$ cat src/rtl/seg7_scan_reader.sv
// seg7_scan_reader: recovers hex digits from a multiplexed active-low
// 7-segment display bus.
//   iCLK      system clock, rising edge
//   iRST_n    asynchronous active-low reset
//   iSEG7     segment lines, active-low, bit0=a .. bit6=g
//   iDIG      digit select, active-high, expected one-hot
//   iCLR      synchronous clear of oVALID and oERR
//   oHEX      recovered nibbles, digit i at [4i+3:4i]
//   oVALID    per-digit: last accepted pattern was a legal glyph
//   oUPD      one-cycle pulse on each acceptance
//   oUPD_IDX  digit index of the last acceptance
//   oERR      sticky: an illegal non-blank pattern was accepted
module seg7_scan_reader #(
    parameter  int unsigned NUM_DIG    = 4,
    parameter  int unsigned STABLE_CYC = 3,
    localparam int unsigned IDX_W      = (NUM_DIG > 1) ? $clog2(NUM_DIG) : 1
) (
    input  logic                   iCLK,
    input  logic                   iRST_n,
    input  logic [6:0]             iSEG7,
    input  logic [NUM_DIG-1:0]     iDIG,
    input  logic                   iCLR,
    output logic [4*NUM_DIG-1:0]   oHEX,
    output logic [NUM_DIG-1:0]     oVALID,
    output logic                   oUPD,
    output logic [IDX_W-1:0]       oUPD_IDX,
    output logic                   oERR
);

    localparam int unsigned CNT_W = 4;
    localparam logic [6:0]  BLANK = 7'b1111111;

    typedef enum logic [1:0] {
        ST_IDLE,
        ST_TRACK,
        ST_HOLD
    } state_e;

    state_e                 state_q, state_d;
    logic [CNT_W-1:0]       cnt_q, cnt_d;
    logic [NUM_DIG-1:0]     sdig_q, pdig_q;
    logic [6:0]             sseg_q, pseg_q;
    logic [4*NUM_DIG-1:0]   hex_q, hex_d;
    logic [NUM_DIG-1:0]     valid_q, valid_d;
    logic                   upd_q, upd_d;
    logic [IDX_W-1:0]       idx_q, idx_d;
    logic                   err_q, err_d;

    logic                   onehot_c;
    logic                   same_c;
    logic [IDX_W-1:0]       sel_idx_c;
    logic [3:0]             nib_c;
    logic                   legal_c;
    logic                   blank_c;
    logic [CNT_W-1:0]       cnt_inc_c;
    logic                   accept_c;

    // Glyph decode of the registered segment sample
    always_comb begin
        nib_c   = 4'h0;
        legal_c = 1'b1;
        case (sseg_q)
            7'b1000000: nib_c = 4'h0;
            7'b1111001: nib_c = 4'h1;
            7'b0100100: nib_c = 4'h2;
            7'b0110000: nib_c = 4'h3;
            7'b0011001: nib_c = 4'h4;
            7'b0010010: nib_c = 4'h5;
            7'b0000010: nib_c = 4'h6;
            7'b1111000: nib_c = 4'h7;
            7'b0000000: nib_c = 4'h8;
            7'b0011000: nib_c = 4'h9;
            7'b0001000: nib_c = 4'hA;
            7'b0000011: nib_c = 4'hB;
            7'b1000110: nib_c = 4'hC;
            7'b0100001: nib_c = 4'hD;
            7'b0000110: nib_c = 4'hE;
            7'b0001110: nib_c = 4'hF;
            default:    legal_c = 1'b0;
        endcase
        blank_c = (sseg_q == BLANK);
    end

    // Select index and sample comparison
    always_comb begin
        sel_idx_c = '0;
        for (int i = 0; i < NUM_DIG; i++) begin
            if (sdig_q[i]) sel_idx_c = IDX_W'(i);
        end
        onehot_c  = $onehot(sdig_q);
        same_c    = (sdig_q == pdig_q) && (sseg_q == pseg_q);
        cnt_inc_c = (cnt_q == {CNT_W{1'b1}}) ? cnt_q : cnt_q + CNT_W'(1);
    end

    // Next-state and next-output logic
    always_comb begin
        state_d  = state_q;
        cnt_d    = cnt_q;
        accept_c = 1'b0;
        hex_d    = hex_q;
        valid_d  = iCLR ? '0 : valid_q;
        err_d    = iCLR ? 1'b0 : err_q;
        upd_d    = 1'b0;
        idx_d    = idx_q;

        if (!onehot_c) begin
            state_d = ST_IDLE;
            cnt_d   = '0;
        end else begin
            case (state_q)
                ST_IDLE: begin
                    state_d = ST_TRACK;
                    cnt_d   = CNT_W'(1);
                end
                ST_TRACK: begin
                    if (same_c) begin
                        cnt_d = cnt_inc_c;
                        if (cnt_inc_c == CNT_W'(STABLE_CYC)) begin
                            accept_c = 1'b1;
                            state_d  = ST_HOLD;
                        end
                    end else begin
                        cnt_d = CNT_W'(1);
                    end
                end
                ST_HOLD: begin
                    if (!same_c) begin
                        state_d = ST_TRACK;
                        cnt_d   = CNT_W'(1);
                    end
                end
                default: begin
                    state_d = ST_IDLE;
                    cnt_d   = '0;
                end
            endcase
        end

        // Acceptance result overrides a same-cycle clear for its digit
        if (accept_c) begin
            upd_d = 1'b1;
            idx_d = sel_idx_c;
            if (!legal_c && !blank_c) err_d = 1'b1;
            for (int i = 0; i < NUM_DIG; i++) begin
                if (sdig_q[i]) begin
                    if (legal_c) begin
                        hex_d[4*i +: 4] = nib_c;
                        valid_d[i]      = 1'b1;
                    end else begin
                        valid_d[i]      = 1'b0;
                    end
                end
            end
        end
    end

    // Input sample, previous sample, FSM and output registers
    always_ff @(posedge iCLK or negedge iRST_n) begin
        if (!iRST_n) begin
            sdig_q  <= '0;
            sseg_q  <= '0;
            pdig_q  <= '0;
            pseg_q  <= '0;
            state_q <= ST_IDLE;
            cnt_q   <= '0;
            hex_q   <= '0;
            valid_q <= '0;
            upd_q   <= 1'b0;
            idx_q   <= '0;
            err_q   <= 1'b0;
        end else begin
            sdig_q  <= iDIG;
            sseg_q  <= iSEG7;
            pdig_q  <= sdig_q;
            pseg_q  <= sseg_q;
            state_q <= state_d;
            cnt_q   <= cnt_d;
            hex_q   <= hex_d;
            valid_q <= valid_d;
            upd_q   <= upd_d;
            idx_q   <= idx_d;
            err_q   <= err_d;
        end
    end

    assign oHEX     = hex_q;
    assign oVALID   = valid_q;
    assign oUPD     = upd_q;
    assign oUPD_IDX = idx_q;
    assign oERR     = err_q;

endmodule

$ cat config.mk
export PLATFORM = asap7
export DESIGN_NAME = seg7_scan_reader
export DESIGN_NICKNAME = d
export VERILOG_FILES = /design/src/rtl/seg7_scan_reader.sv
export SDC_FILE = /design/constraint.sdc
export NUM_CORES = 1
export LEC_CHECK = 0
export ABC_AREA = 1
export BUFFER_PORTS_ARGS = -buffer_cell BUFx2_ASAP7_75t_R
export CAP_MARGIN = 20
export CORE_MARGIN = 1
export CORE_UTILIZATION = 40
export CORNER = TC
export CTS_CLUSTER_DIAMETER = 8
export DETAILED_ROUTE_END_ITERATION = 10
export GPL_TIMING_DRIVEN = 0
export HOLD_SLACK_MARGIN = 5.0
export PLACE_DENSITY_LB_ADDON = 0.15
export SYNTH_ARGS = -nofsm -noshare
export SYNTH_HDL_FRONTEND = slang
export SYNTH_SLANG_ARGS = --single-unit
export TNS_END_PERCENT = 5
$ cat constraint.sdc
# times in ps, capacitances in fF
create_clock -name iCLK -period 450 [get_ports iCLK]
set_input_delay 67.5 -clock iCLK [delete_from_list [all_inputs] [get_ports iCLK]]
set_output_delay 67.5 -clock iCLK [all_outputs]
set_load 5 [all_outputs]
---- After elaboration in Yosys (flattened, before gate mapping) ----
Index checks and enable logic that the tools add are counted.
word-level totals
  bits of input ports ..................... 14
  memory bits (writable) .................. 0
  output and inout bits ................... 24
  logic and storage cells ................. 86
  memories kept ........................... 0
  bits in latches ......................... 0
  bits in read-only memories .............. 0
  flip-flop bits (word level) ............. 52
cells by class
  magnitude comparators ................... 0
  add/subtract/negate cells ............... 4
  eq/ne operators ......................... 26
  bitwise gates (word level) .............. 0
  multiply operators ...................... 0
  reduce and logical (&&, ||, !) cells .... 12
  div/mod/pow operators ................... 0
  shifts and indexed selects .............. 0
  mux-type cells .......................... 30
operators with widths
  operator                                                               count
  4-bit case mux with 15 select lines                                    1
  7-bit equality test, second input constant                             5
  4-bit 2-to-1 mux                                                       6
  7-bit by 5-bit equality test with 1-bit output, second input constant  3
  7-bit by 6-bit equality test with 1-bit output, second input constant  3
  16-bit OR reduction                                                    1
  1-bit 2-to-1 mux                                                       15
  3-bit AND reduction                                                    5
  7-bit by 2-bit equality test with 1-bit output, second input constant  2
  7-bit by 4-bit equality test with 1-bit output, second input constant  2
  2-bit 2-to-1 mux                                                       6
  4-bit case mux with 3 select lines                                     1
  3-bit inequality test, second input constant                           3
  7-bit by 3-bit equality test with 1-bit output, second input constant  1
  7-bit equality test                                                    1
  7-bit zero test                                                        1
  2-bit case mux with 3 select lines                                     1
  1-bit by 1-bit adder with 2-bit output                                 2
  4-bit by 1-bit adder with 4-bit output, second input constant          1
  4-bit by 2-bit equality test with 1-bit output, second input constant  1
  4-bit equality test                                                    1
  4-bit equality test, second input constant                             1
  2-bit by 2-bit adder with 3-bit output                                 1
  3-bit by 1-bit equality test with 1-bit output, second input constant  1
  other kinds (5)                                                        7

---- Depth between registers and ports, before layout ----
Gate-level depths: netlist (run 1).
  word-level depth ........................ 8
  mapped depth ............................ 13
  depth with buffers taken out ............ 11

---- Worst setup path after synthesis (run 1) ----
No wires, ideal clock.
  kind .................................... reg2reg
  from .................................... register sseg_q[6]
  to ...................................... register hex_q[4] (netlist: oHEX[4])
  arrival time ............................ 306.1 ps
  library setup time ...................... 23.0 ps
  path buffers ............................ 1
  cell stages (with the launch flop) ...... 11
  period minus slack after synthesis ...... 329.1 ps
  required time ........................... 427.0 ps
  path slack .............................. 120.9 ps
  path through ............................ DFFASRHQNx1 -> AND3x1 -> INVx1 -> AOI21x1 -> NOR2x1 -> NAND2x2 -> NOR2x2 -> INVx6 -> BUFx12f -> NAND3x1 -> NAND2x2
on the way
  word-level cells in the longest chain between the ends .. 6
  elaborated cells between the ends (all ways) .. 25
  those cells by class .................... eq/ne: 16; mux: 5; reduce/logical: 4
RTL lines
  what                                  line  RTL
  start: declaration                    42    logic [6:0] sseg_q, pseg_q;
  start signal: assignment              173   sseg_q <= iSEG7;
  7-bit equality test                   91    same_c = (sdig_q == pdig_q) && (sseg_q == pseg_q);
  1-bit logical AND                     91
  1-bit 2-to-1 mux                      116   if (same_c) begin
  1-bit 2-to-1 mux                      110   case (state_q)
  1-bit 2-to-1 mux                      106   if (!onehot_c) begin
  3-bit AND reduction (no source line)  --
  end signal: assignment                166   hex_q <= '0;
  end signal: assignment                178   hex_q <= hex_d;
  end: declaration                      43    logic [4*NUM_DIG-1:0] hex_q, hex_d;
Several ways; a longest one is shown, not always the timed one.
A chain may end at the register's enable or synchronous reset.

---- Worst setup path after layout (run 1) ----
  from .................................... register sseg_q[6]
  to ...................................... register hex_q[6] (netlist: oHEX[6])
The elaborated chain is that of the path after synthesis.

==> impl_metrics.json, run 1 <==
{
  "tightest_slew_ps": 227,
  "max_freq_mhz": 2780,
  "grtUsagem3_pct": 12.1,
  "r2r_end": "oHEX[6]",
  "synthCells": 301,
  "arrival_ps": 403,
  "cp-end-kind": "flip-flop",
  "wire_per_inst_um": 1.54,
  "num_antenna_cells": 0,
  "synth-seq-cells": 52,
  "busiest_layer": "M2",
  "routed_wl_um": 748,
  "leakagePower_nw": 37.4,
  "maxCapViolations": 0,
  "min_path_type": "primary input to flip-flop",
  "post-dp-hpwl_um": 572,
  "grt.overflow.total": 0,
  "grt_max_degree": 53,
  "gp_congestion": 0.517,
  "slowest_delay_ps": 82,
  "crit_path_frequent_cell": "NAND2x2",
  "drt_iter0_markers": 48,
  "drcViolationCount": 0,
  "min_path_cells": 2,
  "cp_data_required_time_ps": 493,
  "setup_viol": 0,
  "slew_violations": 0,
  "register_area_um2": 19.7,
  "io_pins": 38,
  "m4_usage_pct": 2.15,
  "yosysUniqueCellTypes": 34,
  "min_to": "oERR",
  "cts_sinks": 52,
  "setup_tns_ps": 0,
  "start_util_pct": 41.0,
  "worstRegToRegCells": 10,
  "syn_avg_cell_area_um2": 0.153,
  "finalHoldViolCount": 0,
  "htree_levels": 2,
  "cts_buffers": 5,
  "cts_tree": "built",
  "final_cell_mix": "DFFASRHQNx1 (52), TIEHIx1 (52), BUFx2 (50), NAND2x1 (46), INVx1 (40)",
  "seq_area_frac_synth_pct": 42.9,
  "outcome": "finished, final reports clean",
  "root_buffer": "BUFx4",
  "io_buffers": 37,
  "layout-drive-gt1-share_pct": 30.1,
  "ys.warnings.count": 1,
  "vdd_ir_drop_max_mv": 2.22,
  "crit_type": "flip-flop to flip-flop",
  "critPathMaxFanout": 10,
  "insertion_delay_ps": 60,
  "core-area_um2": 112,
  "syn2layout_area_growth_pct": 19.2,
  "crit_path_cell_trace": "AND3x1, INVx1, AOI21x1, NOR2x1, NAND2x2, NOR2x2, INVx6, BUFx12f, NAND3x1, NAND2x2",
  "grt_pass1_wl_mm": 1.28,
  "r2r_slack_ps": 90,
  "grt_pass1_vias": 2753,
  "crit-reg2reg-launch": "sseg_q[6]",
  "maxSlewHeadroom_pct": 29.2,
  "vias_per_cell": 5.58,
  "fin_crit_ps": 360,
  "finalCritPeriodShare_pct": 80.0,
  "grt.total_usage_pct": 6.17,
  "cpMaxStageDelayCell": "DFFASRHQNx1",
  "ctsResizeCount": 0,
  "syn_area_um2": 45.9,
  "cts_buffer_depth": 2,
  "final.setup_skew_ps": 3.89,
  "nets": 421,
  "drt_pass1_iterations": 2,
  "whs_ps": 17.0,
  "worstHoldStart": "iCLR",
  "num_vias": 2711,
  "rows": 39,
  "globalRoutem2Util_pct": 13.8,
  "start_kind": "flip-flop",
  "dieArea_um2": 162,
  "rsz0062_at_grt": "no",
  "ant_nets": 0,
  "fillers": 603,
  "multi_input_area_um2": 22.4,
  "die_w_um": 12.7,
  "power_density_nw_per_um2": 3950,
  "clkTransAtPathRegs_ps": 28,
  "die_h_um": 12.7
}
-- critical path, delay by kind of cell, from the launching register on --
family	cells	cell delay [ps]
simple gates	6	163
flops	1	82
buf+inv	3	72
compound gates	1	21
-- registers in the layout, summed over array words and instances, names as in the netlist --
name	flops
pdig_q	4
oERR	1
sseg_q	7
state_q	2
oUPD	1
oVALID	4
oUPD_IDX	2
sdig_q	4
cnt_q	4
pseg_q	7
oHEX	16
-- repair_timing --
item                                   4_1_cts  5_1_grt
hold buffers                                11        0
setup buffers                                0        0
endpoints found under the hold margin       11        0
-- per-layer routing --
metal	vias up	share of wire [%]	wire length, µm
M1	1080	-	-
M7	-	0	0
M2	1514	41	303
M4	27	5.3	40
M3	90	51	378
M6	0	0	0
M5	0	3.5	26
-- per-stage QoR --
step | utilization, % | area (µm²) | setup WS (ps) | power [mW] | instances
2_1_floorplan | - | 48.1 | 121 | 0.135 | 352
3_3_place_gp | 47.4 | 53.1 | 92.5 | 0.143 | 467
3_5_place_dp | 47.4 | 53.1 | 91.4 | 0.143 | 467
4_1_cts | 48.9 | 54.7 | 89.8 | 0.218 | 486
5_1_grt | 48.9 | 54.7 | 75.4 | 0.225 | 486
6_report | 48.9 | 54.7 | 89.9 | 0.216 | 486
-- synthesized netlist by cell type, drive strengths merged --
master	number	area, µm²
NAND2	59	5.92
DFFASRHQN	52	19.7
INV	49	2.49
NOR2	33	3.06
OAI21	23	2.68
NAND3	18	3.02
XNOR2	13	2.08
BUF	9	1.22
AND3	7	0.627
AO21	6	0.525
NOR3	6	1.62
AND2	5	0.437
AOI21	4	0.467
OA21	4	0.408
XOR2	4	0.642
AND4	2	0.204
OR3	2	0.175
AOI211	1	0.175
AOI22	1	0.146
OAI22	1	0.146
OR4	1	0.102
TIEHI	1	0.0437
-- how the worst max path moves through the flow --
stage,endpoint,depth (start not counted),start,slack [ps]
after detailed placement,oHEX[10],10,sseg_q[6],91
after floorplan,oHEX[4],10,sseg_q[6],121
final,oHEX[6],10,sseg_q[6],90
after global routing,oHEX[5],10,sseg_q[6],75
after global placement,oHEX[9],10,sseg_q[6],92
after CTS,oHEX[5],10,sseg_q[6],90
-- power breakdown --
part	internal (mW)	switching, mW	total [mW]
registers	0.0926	0.00323	0.0958
logic	0.0172	0.0283	0.0455
clock network	0.0320	0.0427	0.0748
-- logic make-up after synthesis --
logic type | synth area share, %
buf+inv | 8.10
compound gates | 9.91
xor+xnor | 5.94
flops | 42.9
other cells | 0.0953
simple gates | 33.0
-- final cells by class --
type	instances	area share [%]
timing repair buffer	48	6.39
buffer	9	2.24
inverter	49	4.55
tap	78	4.15
tie	52	4.15
multi-input combinational	190	41.0
sequential	52	36.0
clock buffer	8	1.52
Power figures use the tool's default switching activity.
==> inputs of run 2 (changes only) <==
clock period = 320 ps   (was 450 ps; I/O delays follow)
==> run 2 against run 1 <==
Critical path depth increased by 1. Global-route usage is 0.17 points higher. Register-to-register slack worse by 82 ps. Sequential power is 40% higher. Hold slack got worse by 6.5 ps. Cell area grew 7.3%. Via count rose by 2.4%. Critical path type unchanged. Total power grew 48%. Die area unchanged. Largest cell class unchanged. Largest power group unchanged.
==> impl_metrics.json, run 2 (synthesized netlist as in run 1, its figures left out) <==
{
  "min_path_type": "primary input to flip-flop",
  "grt.overflow.total": 0,
  "critPathMaxFanout": 10,
  "gp_congestion": 0.517,
  "fillers": 626,
  "die_w_um": 12.7,
  "finalCritPeriodShare_pct": 97.6,
  "nets": 450,
  "crit_path_frequent_cell": "NAND2x1",
  "setup_ws_ps": 7.64,
  "whs_ps": 10.5,
  "leakagePower_nw": 42.9,
  "vdd_ir_drop_max_mv": 3.24,
  "busiest_layer": "M2",
  "start_kind": "flip-flop",
  "clkTransAtPathRegs_ps": 29,
  "cpMaxStageDelayCell": "DFFASRHQNx1",
  "path_buf_inv": 3,
  "netSwitchingPower_mw": 0.111,
  "cp-end-kind": "flip-flop",
  "die_h_um": 12.7,
  "finalPower_mw": 0.319,
  "maxSlewHeadroom_pct": 25.1,
  "register_area_um2": 19.7,
  "rows": 39,
  "arrival_ps": 356,
  "grtUsagem3_pct": 13.2,
  "routed_wl_um": 772,
  "grt_pass1_wl_mm": 1.31,
  "setup_viol": 0,
  "drt_pass1_iterations": 4,
  "dieArea_um2": 162,
  "crit_type": "flip-flop to flip-flop",
  "io_buffers": 37,
  "crit_path_cell_trace": "INVx3, AND3x4, NAND2x1, NAND2x1, NOR2x1, NAND2x1, NOR2x2, INVx6, BUFx12f, NAND3x1, NAND2x2",
  "tightest_slew_ps": 240,
  "cell_internal_pwr_mw": 0.208,
  "post-place-ws_ps": -33.0,
  "m4_usage_pct": 2.37,
  "finalHoldViolCount": 0,
  "grt_pass1_vias": 2788,
  "multi_input_area_um2": 23.7,
  "maxCapViolations": 0,
  "cp_data_required_time_ps": 364,
  "drcViolationCount": 0,
  "core-area_um2": 112,
  "outcome": "finished, final reports clean",
  "max_freq_mhz": 3200,
  "ant_nets": 0,
  "placed_area_um2": 53.4,
  "num_antenna_cells": 0,
  "pwr-share-seq_pct": 42.0,
  "slew_violations": 0,
  "htree_levels": 2,
  "vias_per_cell": 5.39,
  "drt_iter0_markers": 76,
  "final_cell_mix": "BUFx2 (61), DFFASRHQNx1 (52), TIEHIx1 (52), NAND2x1 (45), INVx1 (38)",
  "final_common_cell": "BUFx2",
  "wire_per_inst_um": 1.50,
  "fin_crit_ps": 312,
  "grt.total_usage_pct": 6.33,
  "cts_tree": "built",
  "cts_buffers": 5,
  "rsz0062_at_grt": "yes",
  "syn2layout_area_growth_pct": 27.9,
  "slowest_delay_ps": 85,
  "cpLargestDelayFamily": "simple AND/OR/NAND/NOR gates",
  "combPwrFrac_pct": 24.1,
  "final.setup_skew_ps": 4.45,
  "grt_max_degree": 53,
  "root_buffer": "BUFx4",
  "io_pins": 38,
  "switching_share_pct": 34.9,
  "num_vias": 2775,
  "cts_sinks": 52,
  "power_density_nw_per_um2": 5430,
  "post-dp-hpwl_um": 569,
  "clkPwrFrac_pct": 33.9,
  "cts_buffer_depth": 2,
  "insertion_delay_ps": 60,
  "fin_area_um2": 58.7,
  "finalNonFillerCells": 515,
  "start_util_pct": 41.0,
  "layout-drive-gt1-share_pct": 37.5,
  "globalRoutem2Util_pct": 13.5,
  "largest_reg_flops": 16,
  "dpl.cell_count": 467
}
==> run 2: cell types whose count changed in the layout (fill, tap and decap cells not counted), moves of 2 or more <==
cell	previous run	this run
AND3x1	6	4
BUFx2	50	61
BUFx3	3	16
INVx2	2	4
AND3x4	0	3
NAND3x1	17	12
BUFx6f	4	9
INVx1	40	38
NAND3x2	1	6
==> run 2: layout make-up <==
| class | instances | area share, % |
|---|---|---|
| Sequential cell | 52 | 33.6 |
| Tie cell | 52 | 3.87 |
| Clock inverter | 1 | 0.124 |
| Multi-Input combinational cell | 190 | 40.4 |
| Clock buffer | 7 | 1.34 |
| Buffer | 9 | 2.14 |
| Inverter | 49 | 4.29 |
| Tap cell | 78 | 3.87 |
| Timing Repair Buffer | 77 | 10.4 |
==> run 2: power by group through the flow <==
stage	registers, mW	clock network (mW)	logic [mW]
6_report	0.134	0.108	0.0767
3_3_place_gp	0.139	0	0.0622
3_5_place_dp	0.139	0	0.0626
2_1_floorplan	0.139	0	0.0522
4_1_cts	0.134	0.111	0.0751
5_1_grt	0.134	0.117	0.0806
==> run 2: what timing repair did <==
item	4_1_cts	5_1_grt
resized for setup	6	6
pin swaps	9	13
hold buffers	23	0
setup buffers	15	2
hold endpoints to repair	12	0
cloned	0	0
setup endpoints to repair	21	18
==> run 2: layer usage <==
layer	routed length [µm]	vias to the layer above
M7	0	-
M2	304	1531
M4	39	26
M6	0	0
M3	404	87
M5	24	0
M1	-	1131
==> run 2: worst paths after layout <==
kind                       depth (start not counted)  slack, ps      start        end
min                                                3         11       iCLR       oERR
max                                               11          8  sseg_q[4]    oHEX[9]
max in group asynchronous                          1        241     iRST_n  pdig_q[1]
min reg2reg                                        1         56    oHEX[3]    oHEX[3]
min in group asynchronous                          1         30     iRST_n  sseg_q[5]
max reg2reg                                       11          8  sseg_q[4]    oHEX[9]
==> run 2: stage by stage <==
stage | setup TNS [ps] | utilization, %
6_report | 0 | 52.4
5_1_grt | -25.9 | 52.4
4_1_cts | -1.38 | 51.9
3_5_place_dp | -578 | 47.7
3_3_place_gp | -536 | 47.7
2_1_floorplan | -45.9 | -
==> run 2: tightest hold or removal path: stages <==
cell	delay (ps)
BUFx2	13
BUFx2	19
OAI22x1	9
